--- config.mk ---
export PLATFORM = asap7
export DESIGN_NAME = imem_loader
export DESIGN_NICKNAME = d
export VERILOG_FILES = /design/src/rtl/imem_loader.sv
export SDC_FILE = /design/constraint.sdc
export NUM_CORES = 1
export LEC_CHECK = 0
export CAP_MARGIN = 20
export CORE_MARGIN = 1
export CORE_UTILIZATION = 63
export CORNER = TC
export DETAILED_ROUTE_END_ITERATION = 7
export DONT_BUFFER_PORTS = 1
export PLACE_DENSITY = 0.84
export SLEW_MARGIN = 20
export SYNTH_ARGS = -nofsm -noshare
export SYNTH_HDL_FRONTEND = slang
export SYNTH_SLANG_ARGS = --single-unit
--- constraint.sdc ---
# times in ps, capacitances in fF
create_clock -name clk -period 325 [get_ports clk]
set_clock_uncertainty 10 [all_clocks]
set_input_delay 16.25 -clock clk [delete_from_list [all_inputs] [get_ports clk]]
set_output_delay 16.25 -clock clk [all_outputs]
set_load 5 [all_outputs]
--- src/rtl/imem_loader.sv ---
// imem_loader: boot-time byte-stream loader for the 32-word instruction memory.
// Optional IMEM_LOADER_CHECKSUM_EN adds a trailing XOR checksum byte (CHECK state).
module imem_loader (
  input  logic        clk,
  input  logic        reset,
  input  logic        start,
  input  logic        in_valid,
  input  logic [7:0]  in_data,
  output logic        in_ready,
  output logic        wr_en,
  output logic [4:0]  wr_addr,
  output logic [31:0] wr_data,
  output logic        cpu_hold,
  output logic        done,
  output logic        err
);

`ifdef IMEM_LOADER_CHECKSUM_EN
  typedef enum logic [2:0] {
    IDLE  = 3'd0,
    COUNT = 3'd1,
    DATA  = 3'd2,
    CHECK = 3'd3,
    DONE  = 3'd4,
    ERROR = 3'd5
  } state_e;
`else
  typedef enum logic [2:0] {
    IDLE  = 3'd0,
    COUNT = 3'd1,
    DATA  = 3'd2,
    DONE  = 3'd4,
    ERROR = 3'd5
  } state_e;
`endif

  state_e      state_q, state_d;
  logic [5:0]  cnt_q, cnt_d;
  logic [4:0]  widx_q, widx_d;
  logic [1:0]  bidx_q, bidx_d;
  logic [23:0] word_q, word_d;
  logic        in_ready_q, in_ready_d;
  logic        wr_en_q, wr_en_d;
  logic [4:0]  wr_addr_q, wr_addr_d;
  logic [31:0] wr_data_q, wr_data_d;
  logic        cpu_hold_q, cpu_hold_d;
  logic        done_q, done_d;
  logic        err_q, err_d;
  logic        acc;
  logic        last;
`ifdef IMEM_LOADER_CHECKSUM_EN
  logic [7:0]  xor_q, xor_d;
`endif

  assign acc  = in_valid & in_ready_q;
  assign last = ({1'b0, widx_q} == (cnt_q - 6'd1));

  // next-state, word assembly and registered output computation
  always_comb begin
    state_d   = state_q;
    cnt_d     = cnt_q;
    widx_d    = widx_q;
    bidx_d    = bidx_q;
    word_d    = word_q;
    wr_en_d   = 1'b0;
    wr_addr_d = wr_addr_q;
    wr_data_d = wr_data_q;
`ifdef IMEM_LOADER_CHECKSUM_EN
    xor_d     = xor_q;
`endif
    unique case (state_q)
      IDLE: begin
        if (start) state_d = COUNT;
      end
      COUNT: begin
        if (acc) begin
          cnt_d  = in_data[5:0];
          widx_d = 5'd0;
          bidx_d = 2'd0;
          if (in_data == 8'd0 || in_data > 8'd32)
            state_d = ERROR;
          else
            state_d = DATA;
        end
      end
      DATA: begin
        if (acc) begin
`ifdef IMEM_LOADER_CHECKSUM_EN
          xor_d  = xor_q ^ in_data;
`endif
          bidx_d = bidx_q + 2'd1;
          word_d = {word_q[15:0], in_data};
          if (bidx_q == 2'd3) begin
            wr_en_d   = 1'b1;
            wr_addr_d = widx_q;
            wr_data_d = {word_q, in_data};
            widx_d    = widx_q + 5'd1;
            if (last) begin
`ifdef IMEM_LOADER_CHECKSUM_EN
              state_d = CHECK;
`else
              state_d = DONE;
`endif
            end
          end
        end
      end
`ifdef IMEM_LOADER_CHECKSUM_EN
      CHECK: begin
        if (acc) state_d = (in_data == xor_q) ? DONE : ERROR;
      end
`endif
      DONE, ERROR: begin
        if (start) state_d = COUNT;
      end
      default: state_d = IDLE;
    endcase
`ifdef IMEM_LOADER_CHECKSUM_EN
    if (state_d == COUNT && state_q != COUNT) xor_d = 8'd0;
    in_ready_d = (state_d == COUNT) || (state_d == DATA)
               || (state_d == CHECK);
`else
    in_ready_d = (state_d == COUNT) || (state_d == DATA);
`endif
    // done waits one cycle past the final write strobe
    done_d     = (state_d == DONE) && (state_q != DATA);
    err_d      = (state_d == ERROR);
    cpu_hold_d = ~done_d;
  end

  // state and output registers
  always_ff @(posedge clk or negedge reset) begin
    if (!reset) begin
      state_q    <= IDLE;
      cnt_q      <= 6'd0;
      widx_q     <= 5'd0;
      bidx_q     <= 2'd0;
      word_q     <= 24'd0;
      in_ready_q <= 1'b0;
      wr_en_q    <= 1'b0;
      wr_addr_q  <= 5'd0;
      wr_data_q  <= 32'd0;
      cpu_hold_q <= 1'b1;
      done_q     <= 1'b0;
      err_q      <= 1'b0;
`ifdef IMEM_LOADER_CHECKSUM_EN
      xor_q      <= 8'd0;
`endif
    end else begin
      state_q    <= state_d;
      cnt_q      <= cnt_d;
      widx_q     <= widx_d;
      bidx_q     <= bidx_d;
      word_q     <= word_d;
      in_ready_q <= in_ready_d;
      wr_en_q    <= wr_en_d;
      wr_addr_q  <= wr_addr_d;
      wr_data_q  <= wr_data_d;
      cpu_hold_q <= cpu_hold_d;
      done_q     <= done_d;
      err_q      <= err_d;
`ifdef IMEM_LOADER_CHECKSUM_EN
      xor_q      <= xor_d;
`endif
    end
  end

  assign in_ready = in_ready_q;
  assign wr_en    = wr_en_q;
  assign wr_addr  = wr_addr_q;
  assign wr_data  = wr_data_q;
  assign cpu_hold = cpu_hold_q;
  assign done     = done_q;
  assign err      = err_q;

endmodule

* Word level (Yosys, flattened, before mapping)
Index checks and enable logic that the tools add are counted.
** Word-level totals
- Word-level logic and storage cells :: 61
- Register bits :: 82
- Input bits :: 12
- Output and inout bits :: 42
- Latch bits :: 0
- ROM bits :: 0
- Memory bits (writable) :: 0
- Memories :: 0
** Operators by class
- Equality and inequality tests :: 14
- Add/subtract/negate cells :: 3
- $mul :: 0
- Bitwise operators :: 2
- Mux-type cells :: 17
- Shift-type cells :: 0
- Divide/modulo/power cells :: 0
- Reductions and logical operators :: 12
- Order comparisons :: 1
** Operators with widths (number)
- 3-bit two-way mux :: 6
- 5-bit two-way mux :: 3
- 3-bit == test (second input constant) :: 4
- 5-bit one-hot mux with 2 select lines :: 1
- 3-bit one-hot mux with 3 select lines :: 1
- 8-bit by 6-bit greater-than comparator with 1-bit output (second input constant) :: 1
- 8-bit zero test :: 1
- 3-bit by 1-bit == test with 1-bit output (second input constant) :: 2
- 3-bit by 2-bit == test with 1-bit output (second input constant) :: 2
- 5-bit by 6-bit == test with 1-bit output :: 1
- 2-bit inequality test (second input constant) :: 3
- 3-bit AND reduction :: 2
- 6-bit by 1-bit subtractor with 6-bit output (second input constant) :: 1
- 5-bit by 1-bit adder with 5-bit output (second input constant) :: 1
- 2-bit two-way mux :: 2
- 2-bit one-hot mux with 2 select lines :: 1
- 2-bit AND reduction :: 2
- 4-bit AND reduction :: 1
- 3-bit zero test :: 1
- 1-bit two-way mux :: 3
- 3-bit by 2-bit inequality test with 1-bit output (second input constant) :: 1
- 3-bit OR reduction :: 1
- 2-bit by 1-bit adder with 2-bit output (second input constant) :: 1
- 2-bit == test (second input constant) :: 1
- other kinds (5) :: 6

* Depth between registers and ports, before layout
Gate-level depths: netlist of run 1.
- Depth in word-level cells :: 9
- Gate-level depth with buffers :: 9
- Depth with buffers taken out :: 6

* Least setup slack after synthesis of run 1
No wires, ideal clock.
- Kind :: register to register
- From :: register state_q[2]
- To :: register wr_data_q[3], in the netlist wr_data[3]
- Library setup time :: 18.9 ps
- Required time :: 296.1 ps
- Slack :: 34.1 ps
- Cell stages (with the launch flop) :: 10
- Arrival time :: 262.0 ps
- Buffers on the path :: 3
- Path through :: DFFASRHQNx1 INVx2 OR5x1 BUFx6f OR2x6 BUFx12f INVx11 BUFx12f AND2x4 AO21x2
** Between the ends
- Word-level cells in the longest chain between the ends :: 2
** Ends and longest elaborated chain
- from (decl) :: line 37 : state_e state_q, state_d;
- from (signal assigned) :: line 150 : state_q <= state_d;
- 3-bit by 2-bit == test with 1-bit output :: line 71 : unique case (state_q)
- 3-bit AND reduction (no line)
- to (signal assigned) :: line 158 : wr_data_q <= wr_data_d;
- to (decl) :: line 45 : logic [31:0] wr_data_q, wr_data_d;
No other way between the ends.
A chain may end at the register's enable or synchronous reset.

* Final worst setup path of run 1
- From :: register state_q[0]
- To :: register wr_addr_q[4], in the netlist wr_addr[4]
** Between the ends
- Word-level cells in the longest chain between the ends :: 2
** Ends and longest elaborated chain
- 3-bit by 2-bit == test with 1-bit output :: line 71
- 3-bit AND reduction (no line)
- to (signal assigned) :: line 157 : wr_addr_q <= wr_addr_d;
- to (decl) :: line 44 : logic [4:0] wr_addr_q, wr_addr_d;
No other way between the ends.

==> summary.md, run 1 <==
| Metric | Value |
|---|---|
| RSZ-0062 raised after global routing | `no` |
| Switching Share | `0.354` |
| Capture point of the worst reg-to-reg path | `wr_addr[4]` |
| WL M2 | `307 um` |
| Reg clk slew, reported paths | `38 ps` |
| Final Hold Fails | `0` |
| DR iter-0 viols | `81` |
| Final WL | `934 um` |
| CTS Sinks | `82` |
| Critical path arrival | `353 ps` |
| Antenna Violating Nets Remaining | `0` |
| Kind of critical path | `register to register` |
| Yosys top cell area share | `0.557` |
| Power density cells | `10100 mW/mm2` |
| VDD IR-drop max | `3430 uV` |
| First-pass GRT wire length | `1.55 mm` |
| Die W | `11.4 um` |
| Status | `completed` |
| Routed len/inst | `1.67 um` |
| GRT overflow | `0` |
| Sequential area share after synthesis | `0.557` |
| Measured slew at the worst slew-check pin | `201 ps` |
| Post-route cell area | `65.0 um2` |
| Gpl congestion | `0.575` |
| Post-layout net count | `498` |
| Required @ worst endpoint | `363 ps` |
| CTS tree | `built` |
| Static Leakage | `45.3 nW` |
| Net Sw Power | `0.232 mW` |
| Max_cap viols | `0` |
| Most frequent cells in the layout | `DFFASRHQNx1, TIEHIx1, INVx1` |
| CP Capture Type | `register` |
| Clk network pwr share | `0.228` |
| Core area | `85.8 um2` |
| Pins over their slew limit | `0` |
| Setup violations, final | `0` |
| Vias in the first global route | `3271` |
| Via count | `3509` |
| Max layer used | `M5` |
| Cell count after placement | `493` |
| Clk Latency, worst-skew pair | `67 ps` |
| Synth area leaders | `DFFASRHQNx1, OA21x2, NAND2x1` |
| H-tree depth | `3` |
| Fill cell count | `454` |
| Worst R2R Start | `state_q[0]` |
| Share of cells above drive strength 1 | `0.320` |
| Vias per Instance | `6.29` |
| Post-DP HPWL | `620 um` |
| Max frequency | `3170 MHz` |
| Sequential share of power | `0.475` |
| YS warnings | `1` |
| Syn-to-layout area delta | `16.5%` |
| Total Routing Usage GR | `0.0903` |
| Reg2Reg Setup Slack | `10 ps` |
| # IOs | `54` |
| Tmin final | `315 ps` |
| DRC violations left | `0` |
| Largest net degree at the start of global routing | `83` |
| Port Buffer Count | `0` |
| Ys async rst share | `1.00` |
| Clk buf depth | `2` |
| Area of the multi-input gates | `20.0 um2` |
| Final setup TNS | `0 ps` |
| Chip height | `11.4 um` |
| Antenna Cells | `0` |
| Slew Limit Headroom | `0.371` |
| Non-filler instance count after layout | `558` |
| Final period utilization | `0.969` |
| Syn Area/Cell | `0.157 um2` |
| Hold crit path type | `input pin to async pin` |
| Core Rows | `34` |
| Worst Setup SP | `state_q[0]` |
| Pre-antenna DRT Iters | `4` |
| DR WL M3 | `482 um` |
| Initial cell density of the core | `0.650` |
| Commonest register cell after synthesis | `DFFASRHQNx1` |
| Setup WS post-layout | `10.0 ps` |
| M4 wire len | `122 um` |
| Synth unique cells | `34` |
| Post-Route Utilization | `0.758` |
| Reg2reg path depth | `5` |
| Crit path max fanout | `63` |
| Worst Setup EP | `wr_addr[4]` |
| Pint | `0.423 mW` |
| CTS buffer count | `9` |
| Post-synth top area cell | `DFFASRHQNx1` |
| Reg area | `31.1 um2` |
| Post-Place Worst Slack | `19.6 ps` |
| Post-DP Area | `59.9 um2` |
| Full die area | `130 um2` |
| Synthesized area | `55.8 um2` |
| Clock root cell | `BUFx2` |
| Syn Inst Count | `355` |
| Crit path launch type | `register` |
| Comb power frac | `0.297` |
| #FFs+latches synth | `82` |
## cells in the mapped netlist, drive strengths merged, types with 2 or more instances
library cell	count
AND2	29
AND3	4
AND4	2
AO21	22
AOI21	18
BUF	16
DFFASRHQN	82
INV	60
NAND2	30
NOR2	11
NOR3	3
OA21	40
OA211	2
OAI21	2
OR2	3
OR3	11
OR4	4
OR5	4
XNOR2	5
## per-layer routing
metal,track usage,up-vias
M5,0.0239,0
M1,-,1312
M7,0,-
M4,0.0304,38
M3,0.189,274
M2,0.199,1885
M6,0,0
## how the worst min path moves through the flow
stage | start | endpoint | slack, ps | cells after the start
after global routing | start | in_ready | 0.5 | 5
final | reset | in_ready | 2 | 5
after global placement | reset | cpu_hold | -14 | 0
after CTS | reset | err | 0.2 | 4
after detailed placement | reset | err | -14 | 0
after floorplan | reset | cpu_hold | -20 | 0
## timing repair
| action | in CTS | in global routing |
|---|---|---|
| endpoints found under the hold margin | 111 | 8 |
| endpoints found under the setup margin | 0 | 20 |
| hold buffers | 47 | 2 |
| setup buffers | 0 | 1 |
## power groups by stage
| stage | Combinational, mW | Sequential (mW) | Clock, mW |
|---|---|---|---|
| after floorplan | 0.148 | 0.314 | 0 |
| after global placement | 0.159 | 0.319 | 0 |
| after CTS | 0.192 | 0.311 | 0.150 |
| after detailed placement | 0.161 | 0.319 | 0 |
| final | 0.194 | 0.311 | 0.149 |
| after global routing | 0.203 | 0.313 | 0.157 |
## layout make-up
type,instances,area share
Tap cell,68,0.0305
Inverter,60,0.0428
Multi-Input combinational cell,196,0.308
Clock inverter,4,0.00493
Clock buffer,11,0.0144
Tie cell,82,0.0552
Sequential cell,82,0.478
Timing Repair Buffer,55,0.0662
## sequential cells by signal (all words and copies together), names as in the netlist
register	flops
wr_addr	5
widx_q	5
wr_en	1
state_q	3
bidx_q	2
err	1
word_q	24
cpu_hold	1
done	1
wr_data	32
in_ready	1
cnt_q	6
## cell families (layout without fill, tap and decap cells)
family / after synthesis / after routing / share of synthesized area
simple gates: 102 / 102 / 0.175
compound gates: 88 / 88 / 0.166
flops: 82 / 82 / 0.557
buf+inv: 76 / 130 / 0.0834
xor+xnor: 6 / 6 / 0.0173
other cells: 1 / 82 / 0.000784
## metrics by stage
step           total power, mW  hold WS [ps]
2_1_floorplan            0.462         -20.4
3_3_place_gp             0.478         -13.9
3_5_place_dp             0.481         -13.6
4_1_cts                  0.653         0.206
5_1_grt                  0.672         0.524
6_report                 0.654          1.69
## worst max-delay path, stage by stage (launching register included)
cell and delay [ps]:
DFFASRHQNx1 76, INVx1 24, OR5x1 54, OR2x6 38, INVx11 18, OA21x2 40
Power figures use the tool's default switching activity.
==> run 2: changes to the inputs <==
Settings changed: GPL_TIMING_DRIVEN set to 0.
==> run 2 against run 1 <==
  * Total power is 0.50% higher
  * Sequential share of layout area is 1.1 points lower
  * Maximum frequency is 1.6% lower
  * Largest cell class unchanged
  * Cell count is 2.2% higher
  * Largest power group unchanged
  * Highest routed layer unchanged
  * Die area stayed put
  * Cell area is 2.3% higher
==> summary.md, run 2 (synthesis results as in run 1) <==
| Metric | Value |
|---|---|
| Initial cell density of the core | `0.650 (unchanged)` |
| Worst Setup SP | `state_q[0]` |
| Hold crit path type | `input pin to register` |
| Final setup TNS | `0 ps (unchanged)` |
| Final WL | `1.02 mm (+9.0%)` |
| Syn-to-layout area delta | `19.2%` |
| Worst R2R Start | `state_q[0]` |
| Port Buffer Count | `0 (unchanged)` |
| Power density cells | `9890 mW/mm2 (-1.8%)` |
| DRC violations left | `0 (unchanged)` |
| Die W | `11.4 um (unchanged)` |
| Setup WS post-layout | `4.83 ps (-5.19 ps)` |
| Max FFs per register | `32 (unchanged)` |
| Clk Latency, worst-skew pair | `65 ps (-2 ps)` |
| Setup violations, final | `0 (unchanged)` |
| CTS tree | `built` |
| Area of the multi-input gates | `20.0 um2 (unchanged)` |
| Post-Place Worst Slack | `17.3 ps (-2.31 ps)` |
| Slew Limit Headroom | `0.572 (+0.202)` |
| Tmin final | `320 ps (+5.19 ps)` |
| Via count | `3650 (+4.0%)` |
| Fill cell count | `403 (-11%)` |
| Clk buf depth | `2 (unchanged)` |
| Max_cap viols | `0 (unchanged)` |
| CTS buffer count | `9 (unchanged)` |
| DR iter-0 viols | `85 (+4.9%)` |
| # IOs | `54 (unchanged)` |
| Static Leakage | `48.8 nW (+7.8%)` |
| GRT overflow | `0 (unchanged)` |
| Routed len/inst | `1.79 um (+6.7%)` |
| Final Hold Fails | `0 (unchanged)` |
| Most frequent cells in the layout | `DFFASRHQNx1, TIEHIx1, BUFx2` |
| First-pass GRT wire length | `1.65 mm (+6.5%)` |
| Pins over their slew limit | `0 (unchanged)` |
| CTS Sinks | `82 (unchanged)` |
| Measured slew at the worst slew-check pin | `137 ps (-64.5 ps)` |
| Gpl congestion | `0.588 (+2.4%)` |
| Crit path launch type | `register` |
| Largest net degree at the start of global routing | `83 (unchanged)` |
| Hold path startpoint | `start` |
| Final period utilization | `0.985 (+0.0160)` |
| Reg clk slew, reported paths | `38 ps (about the same)` |
| H-tree depth | `3 (unchanged)` |
| Status | `completed` |
| Post-layout net count | `509 (+2.2%)` |
| Chip height | `11.4 um (unchanged)` |
| Crit path max fanout | `10 (-84%)` |
| Vias in the first global route | `3386 (+3.5%)` |
| Post-DP HPWL | `680 um (+9.7%)` |
| Vias per Instance | `6.40 (+1.8%)` |
| Required @ worst endpoint | `362 ps (about the same)` |
| CP Capture Type | `register` |
| Antenna Cells | `0 (unchanged)` |
| Share of cells above drive strength 1 | `0.337 (+0.0162)` |
| RSZ-0062 raised after global routing | `no` |
| Core Rows | `34 (unchanged)` |
| Kind of critical path | `register to register` |
| Max frequency | `3120 MHz (-1.6%)` |
| Total Routing Usage GR | `0.0969 (+0.00654)` |
| Clock root cell | `BUFx2` |
| Full die area | `130 um2 (unchanged)` |
| Critical path arrival | `357 ps (+5 ps)` |
| Pre-antenna DRT Iters | `3 (-1)` |
| Antenna Violating Nets Remaining | `0 (unchanged)` |
| Reg area | `31.1 um2 (unchanged)` |
| VDD IR-drop max | `4340 uV (+27%)` |
| Core area | `85.8 um2 (unchanged)` |
## run 2: cell count changes in the layout (fill, tap and decap cells not counted), sizes merged
cell,change
BUF,+12
## run 2: layout make-up
type                    instances  share of cell area
flip-flops and latches         82               0.467
clock inverters                 4             0.00460
tie cells                      82              0.0539
inverters                      60              0.0419
plain buffers                  16              0.0281
clock buffers                  12              0.0151
repair buffers                 50              0.0583
well taps                      68              0.0298
multi-input cells             196               0.301
## run 2: what timing repair did
item,CTS,global route
hold endpoints to repair,111,1
setup buffers,0,2
hold buffers,47,1
endpoints found under the setup margin,0,11
## run 2: worst max-delay path, cell delays in order (launching register included)
cell         delay [ps]
DFFASRHQNx1          75
INVx1                25
OR5x1                49
BUFx6f               24
OR2x6                28
BUFx12f              20
INVx11               12
BUFx3                27
OA21x2               25
## run 2: metal layers
metal / global-route usage / wire length (um) / share of wire / up-vias
M1: - / - / - / 1335
M7: 0 / 0 / 0 / -
M6: 0 / 0 / 0 / 0
M4: 0.0295 / 121 / 0.12 / 34
M2: 0.213 / 332 / 0.33 / 2019
M3: 0.207 / 537 / 0.53 / 262
M5: 0.0239 / 26 / 0.026 / 0
## run 2: through the flow
stage                     hold WS, ps   util  power [mW]  area (um2)  instances
after global routing             2.51  0.775       0.674        66.5        570
final                            5.08  0.775       0.658        66.5        570
after CTS                        1.45  0.773       0.650        66.3        567
after detailed placement        -13.8  0.715       0.477        61.3        504
after global placement          -13.3  0.715       0.474        61.3        504
after floorplan                 -20.4      -       0.462        59.3        436
## run 2: path summary, 6_finish.rpt
kind,end,slack [ps],depth (start not counted)
setup / recovery,wr_data[22],5,8
setup reg to reg,wr_data[22],5,8
hold / removal,in_ready,5,5
hold reg to reg,word_q[17],47,1
max in group asynchronous,cpu_hold,238,5
min in group asynchronous,done,13,5
## run 2: power breakdown
| group | total [mW] | internal, mW | leakage, nW | switching (mW) |
|---|---|---|---|---|
| clock | 0.154 | 0.0519 | 1.39 | 0.102 |
| combinational | 0.194 | 0.0922 | 32.6 | 0.102 |
| sequential | 0.310 | 0.279 | 14.8 | 0.0315 |
==> run 3: changes to the inputs <==
Settings changed: PLACE_DENSITY 0.84 to 0.89.
==> run 3 against run 2 <==
  * First-iteration DRC count is 9.4% lower
  * Via count is 1.4% higher
  * Sequential power hardly changed
  * Global-route usage hardly changed
  * Hold slack worse by 2.7 ps
  * Clock power is 19% higher
  * Cell area is 0.57% higher
  * Critical path depth stayed put
  * Flip-flop and latch count stayed put
  * Highest routed layer unchanged
==> summary.md, run 3 (synthesis results as in run 1) <==
| Metric | Value |
|---|---|
| Via count | `3700 (+1.4%)` |
| CTS Sinks | `82 (unchanged)` |
| Hold slack | `2.39 ps (-2.69 ps)` |
| Antenna Violating Nets Remaining | `0 (unchanged)` |
| Post-Place Worst Slack | `19.1 ps (+1.84 ps)` |
| Critical path arrival | `358 ps (about the same)` |
| CTS buffer count | `9 (unchanged)` |
| WHS Path Cells | `4 (-1)` |
| Gpl congestion | `0.584 (-0.76%)` |
| Hold path startpoint | `in_valid` |
| # IOs | `54 (unchanged)` |
| Final setup TNS | `0 ps (unchanged)` |
| CTS tree | `built` |
| Crit path max fanout | `10 (unchanged)` |
| Share of cells above drive strength 1 | `0.337 (unchanged)` |
| Non-filler instance count after layout | `570 (unchanged)` |
| CP Capture Type | `register` |
| Final period utilization | `0.980 (-0.00525)` |
| Die W | `11.4 um (unchanged)` |
| DR iter-0 viols | `77 (-9.4%)` |
| First-pass GRT wire length | `1.65 mm (about the same)` |
| Core area | `85.8 um2 (unchanged)` |
| VDD IR-drop max | `2980 uV (-31%)` |
| Static Leakage | `49.4 nW (+1.2%)` |
| Post-DP Area | `61.3 um2 (unchanged)` |
| Area of the multi-input gates | `20.0 um2 (unchanged)` |
| Slew Limit Headroom | `0.550 (-0.0227)` |
| Syn-to-layout area delta | `19.9%` |
| Setup WS post-layout | `6.53 ps (+1.71 ps)` |
| GRT overflow | `0 (unchanged)` |
| Setup violations, final | `0 (unchanged)` |
| Reg2Reg Setup Slack | `7 ps (+2 ps)` |
| Antenna Cells | `0 (unchanged)` |
| Reg2reg path depth | `8 (unchanged)` |
| H-tree depth | `3 (unchanged)` |
| Status | `completed` |
| Pwr Total | `0.690 mW (+4.9%)` |
| DRC violations left | `0 (unchanged)` |
| RSZ-0062 raised after global routing | `no` |
| Largest net degree at the start of global routing | `83 (unchanged)` |
| Hold endpoint | `state_q[0]` |
| Chip height | `11.4 um (unchanged)` |
| Vias in the first global route | `3318 (-2.0%)` |
| Hold crit path type | `input pin to register` |
| Post-Route Utilization | `0.780 (+0.00442)` |
| Vias per Instance | `6.49 (+1.4%)` |
| Post-route cell area | `66.9 um2 (+0.57%)` |
| Post-DP HPWL | `674 um (-0.90%)` |
| Fill cell count | `358 (-11%)` |
| Final WL | `1.03 mm (+1.1%)` |
| Initial cell density of the core | `0.650 (unchanged)` |
| Routed len/inst | `1.81 um (+1.1%)` |
| Total Routing Usage GR | `0.0970 (+0.000150)` |
| Clk buf depth | `2 (unchanged)` |
| Reg clk slew, reported paths | `39 ps (about the same)` |
| Kind of critical path | `register to register` |
| Post-layout net count | `509 (unchanged)` |
| Full die area | `130 um2 (unchanged)` |
| Core Rows | `34 (unchanged)` |
| Required @ worst endpoint | `364 ps (+2 ps)` |
| Max frequency | `3140 MHz (+0.54%)` |
| Capture point of the worst reg-to-reg path | `wr_data[23]` |
| Max_cap viols | `0 (unchanged)` |
| Pre-antenna DRT Iters | `4 (+1)` |
| Measured slew at the worst slew-check pin | `144 ps (+7.26 ps)` |
| Clk Latency, worst-skew pair | `67 ps (+2 ps)` |
| Max FFs per register | `32 (unchanged)` |
| Clock root cell | `BUFx2` |
| Worst Setup SP | `state_q[2]` |
| Pins over their slew limit | `0 (unchanged)` |
| Most frequent cells in the layout | `DFFASRHQNx1, TIEHIx1, BUFx2` |
| Port Buffer Count | `0 (unchanged)` |
| Reg area | `31.1 um2 (unchanged)` |
| Worst R2R Start | `state_q[2]` |
| Crit path launch type | `register` |
| Final Hold Fails | `0 (unchanged)` |
| Cell count after placement | `504 (unchanged)` |
| Tmin final | `318 ps (-1.71 ps)` |
| Power density cells | `10300 mW/mm2 (+4.3%)` |
## run 3: changes by cell type in the layout (fill, tap and decap cells not counted)
cell / previous run / this run
BUFx8: 2 / 3
INVx3: 3 / 1
INVx4: 1 / 0
BUFx10: 1 / 3
BUFx2: 65 / 64
INVx5: 0 / 1
## run 3: worst max-delay path by stage
stage	end	slack, ps
final	wr_data[23]	7
after global routing	wr_data[25]	0.8
after CTS	wr_data[6]	9
after detailed placement	wr_data[7]	19
after global placement	wr_data[6]	24
after floorplan	wr_data[3]	34
## run 3: routing by layer
metal  vias to the layer above  GRT usage  routed length, um
M3                         302      0.209                550
M6                           0          0                  0
M7                           -          0                  0
M1                        1335          -                  -
M2                        2019      0.211                329
M5                           0     0.0252                 25
M4                          44     0.0295                124
## run 3: layout make-up
type,instances,area share
inverter,60,0.0416
tap,68,0.0296
clock buffer,14,0.0227
multi-input combinational,196,0.299
clock inverter,2,0.00262
sequential,82,0.465
buffer,16,0.0279
timing repair buffer,50,0.0580
tie,82,0.0536
## run 3: repair_timing
action                                 CTS  global route
setup endpoints to repair                0            22
hold buffers                            48             0
setup buffers                            0             2
endpoints found under the hold margin  111             0
## run 3: where the power goes
group / total [mW] / switching (mW) / internal [mW] / leakage, nW
Combinational: 0.196 / 0.104 / 0.0919 / 32.5
Clock: 0.184 / 0.102 / 0.0827 / 2.05
Sequential: 0.310 / 0.0314 / 0.279 / 14.8
Total: 0.690 / 0.237 / 0.453 / 49.4
## run 3: critical path, stage by stage, from the launching register on
cell and delay [ps]:
DFFASRHQNx1 74, INVx2 19, OR5x1 52, BUFx6f 24, OR2x6 29, BUFx12f 21, INVx11 12, BUFx3 28
OA21x2 25
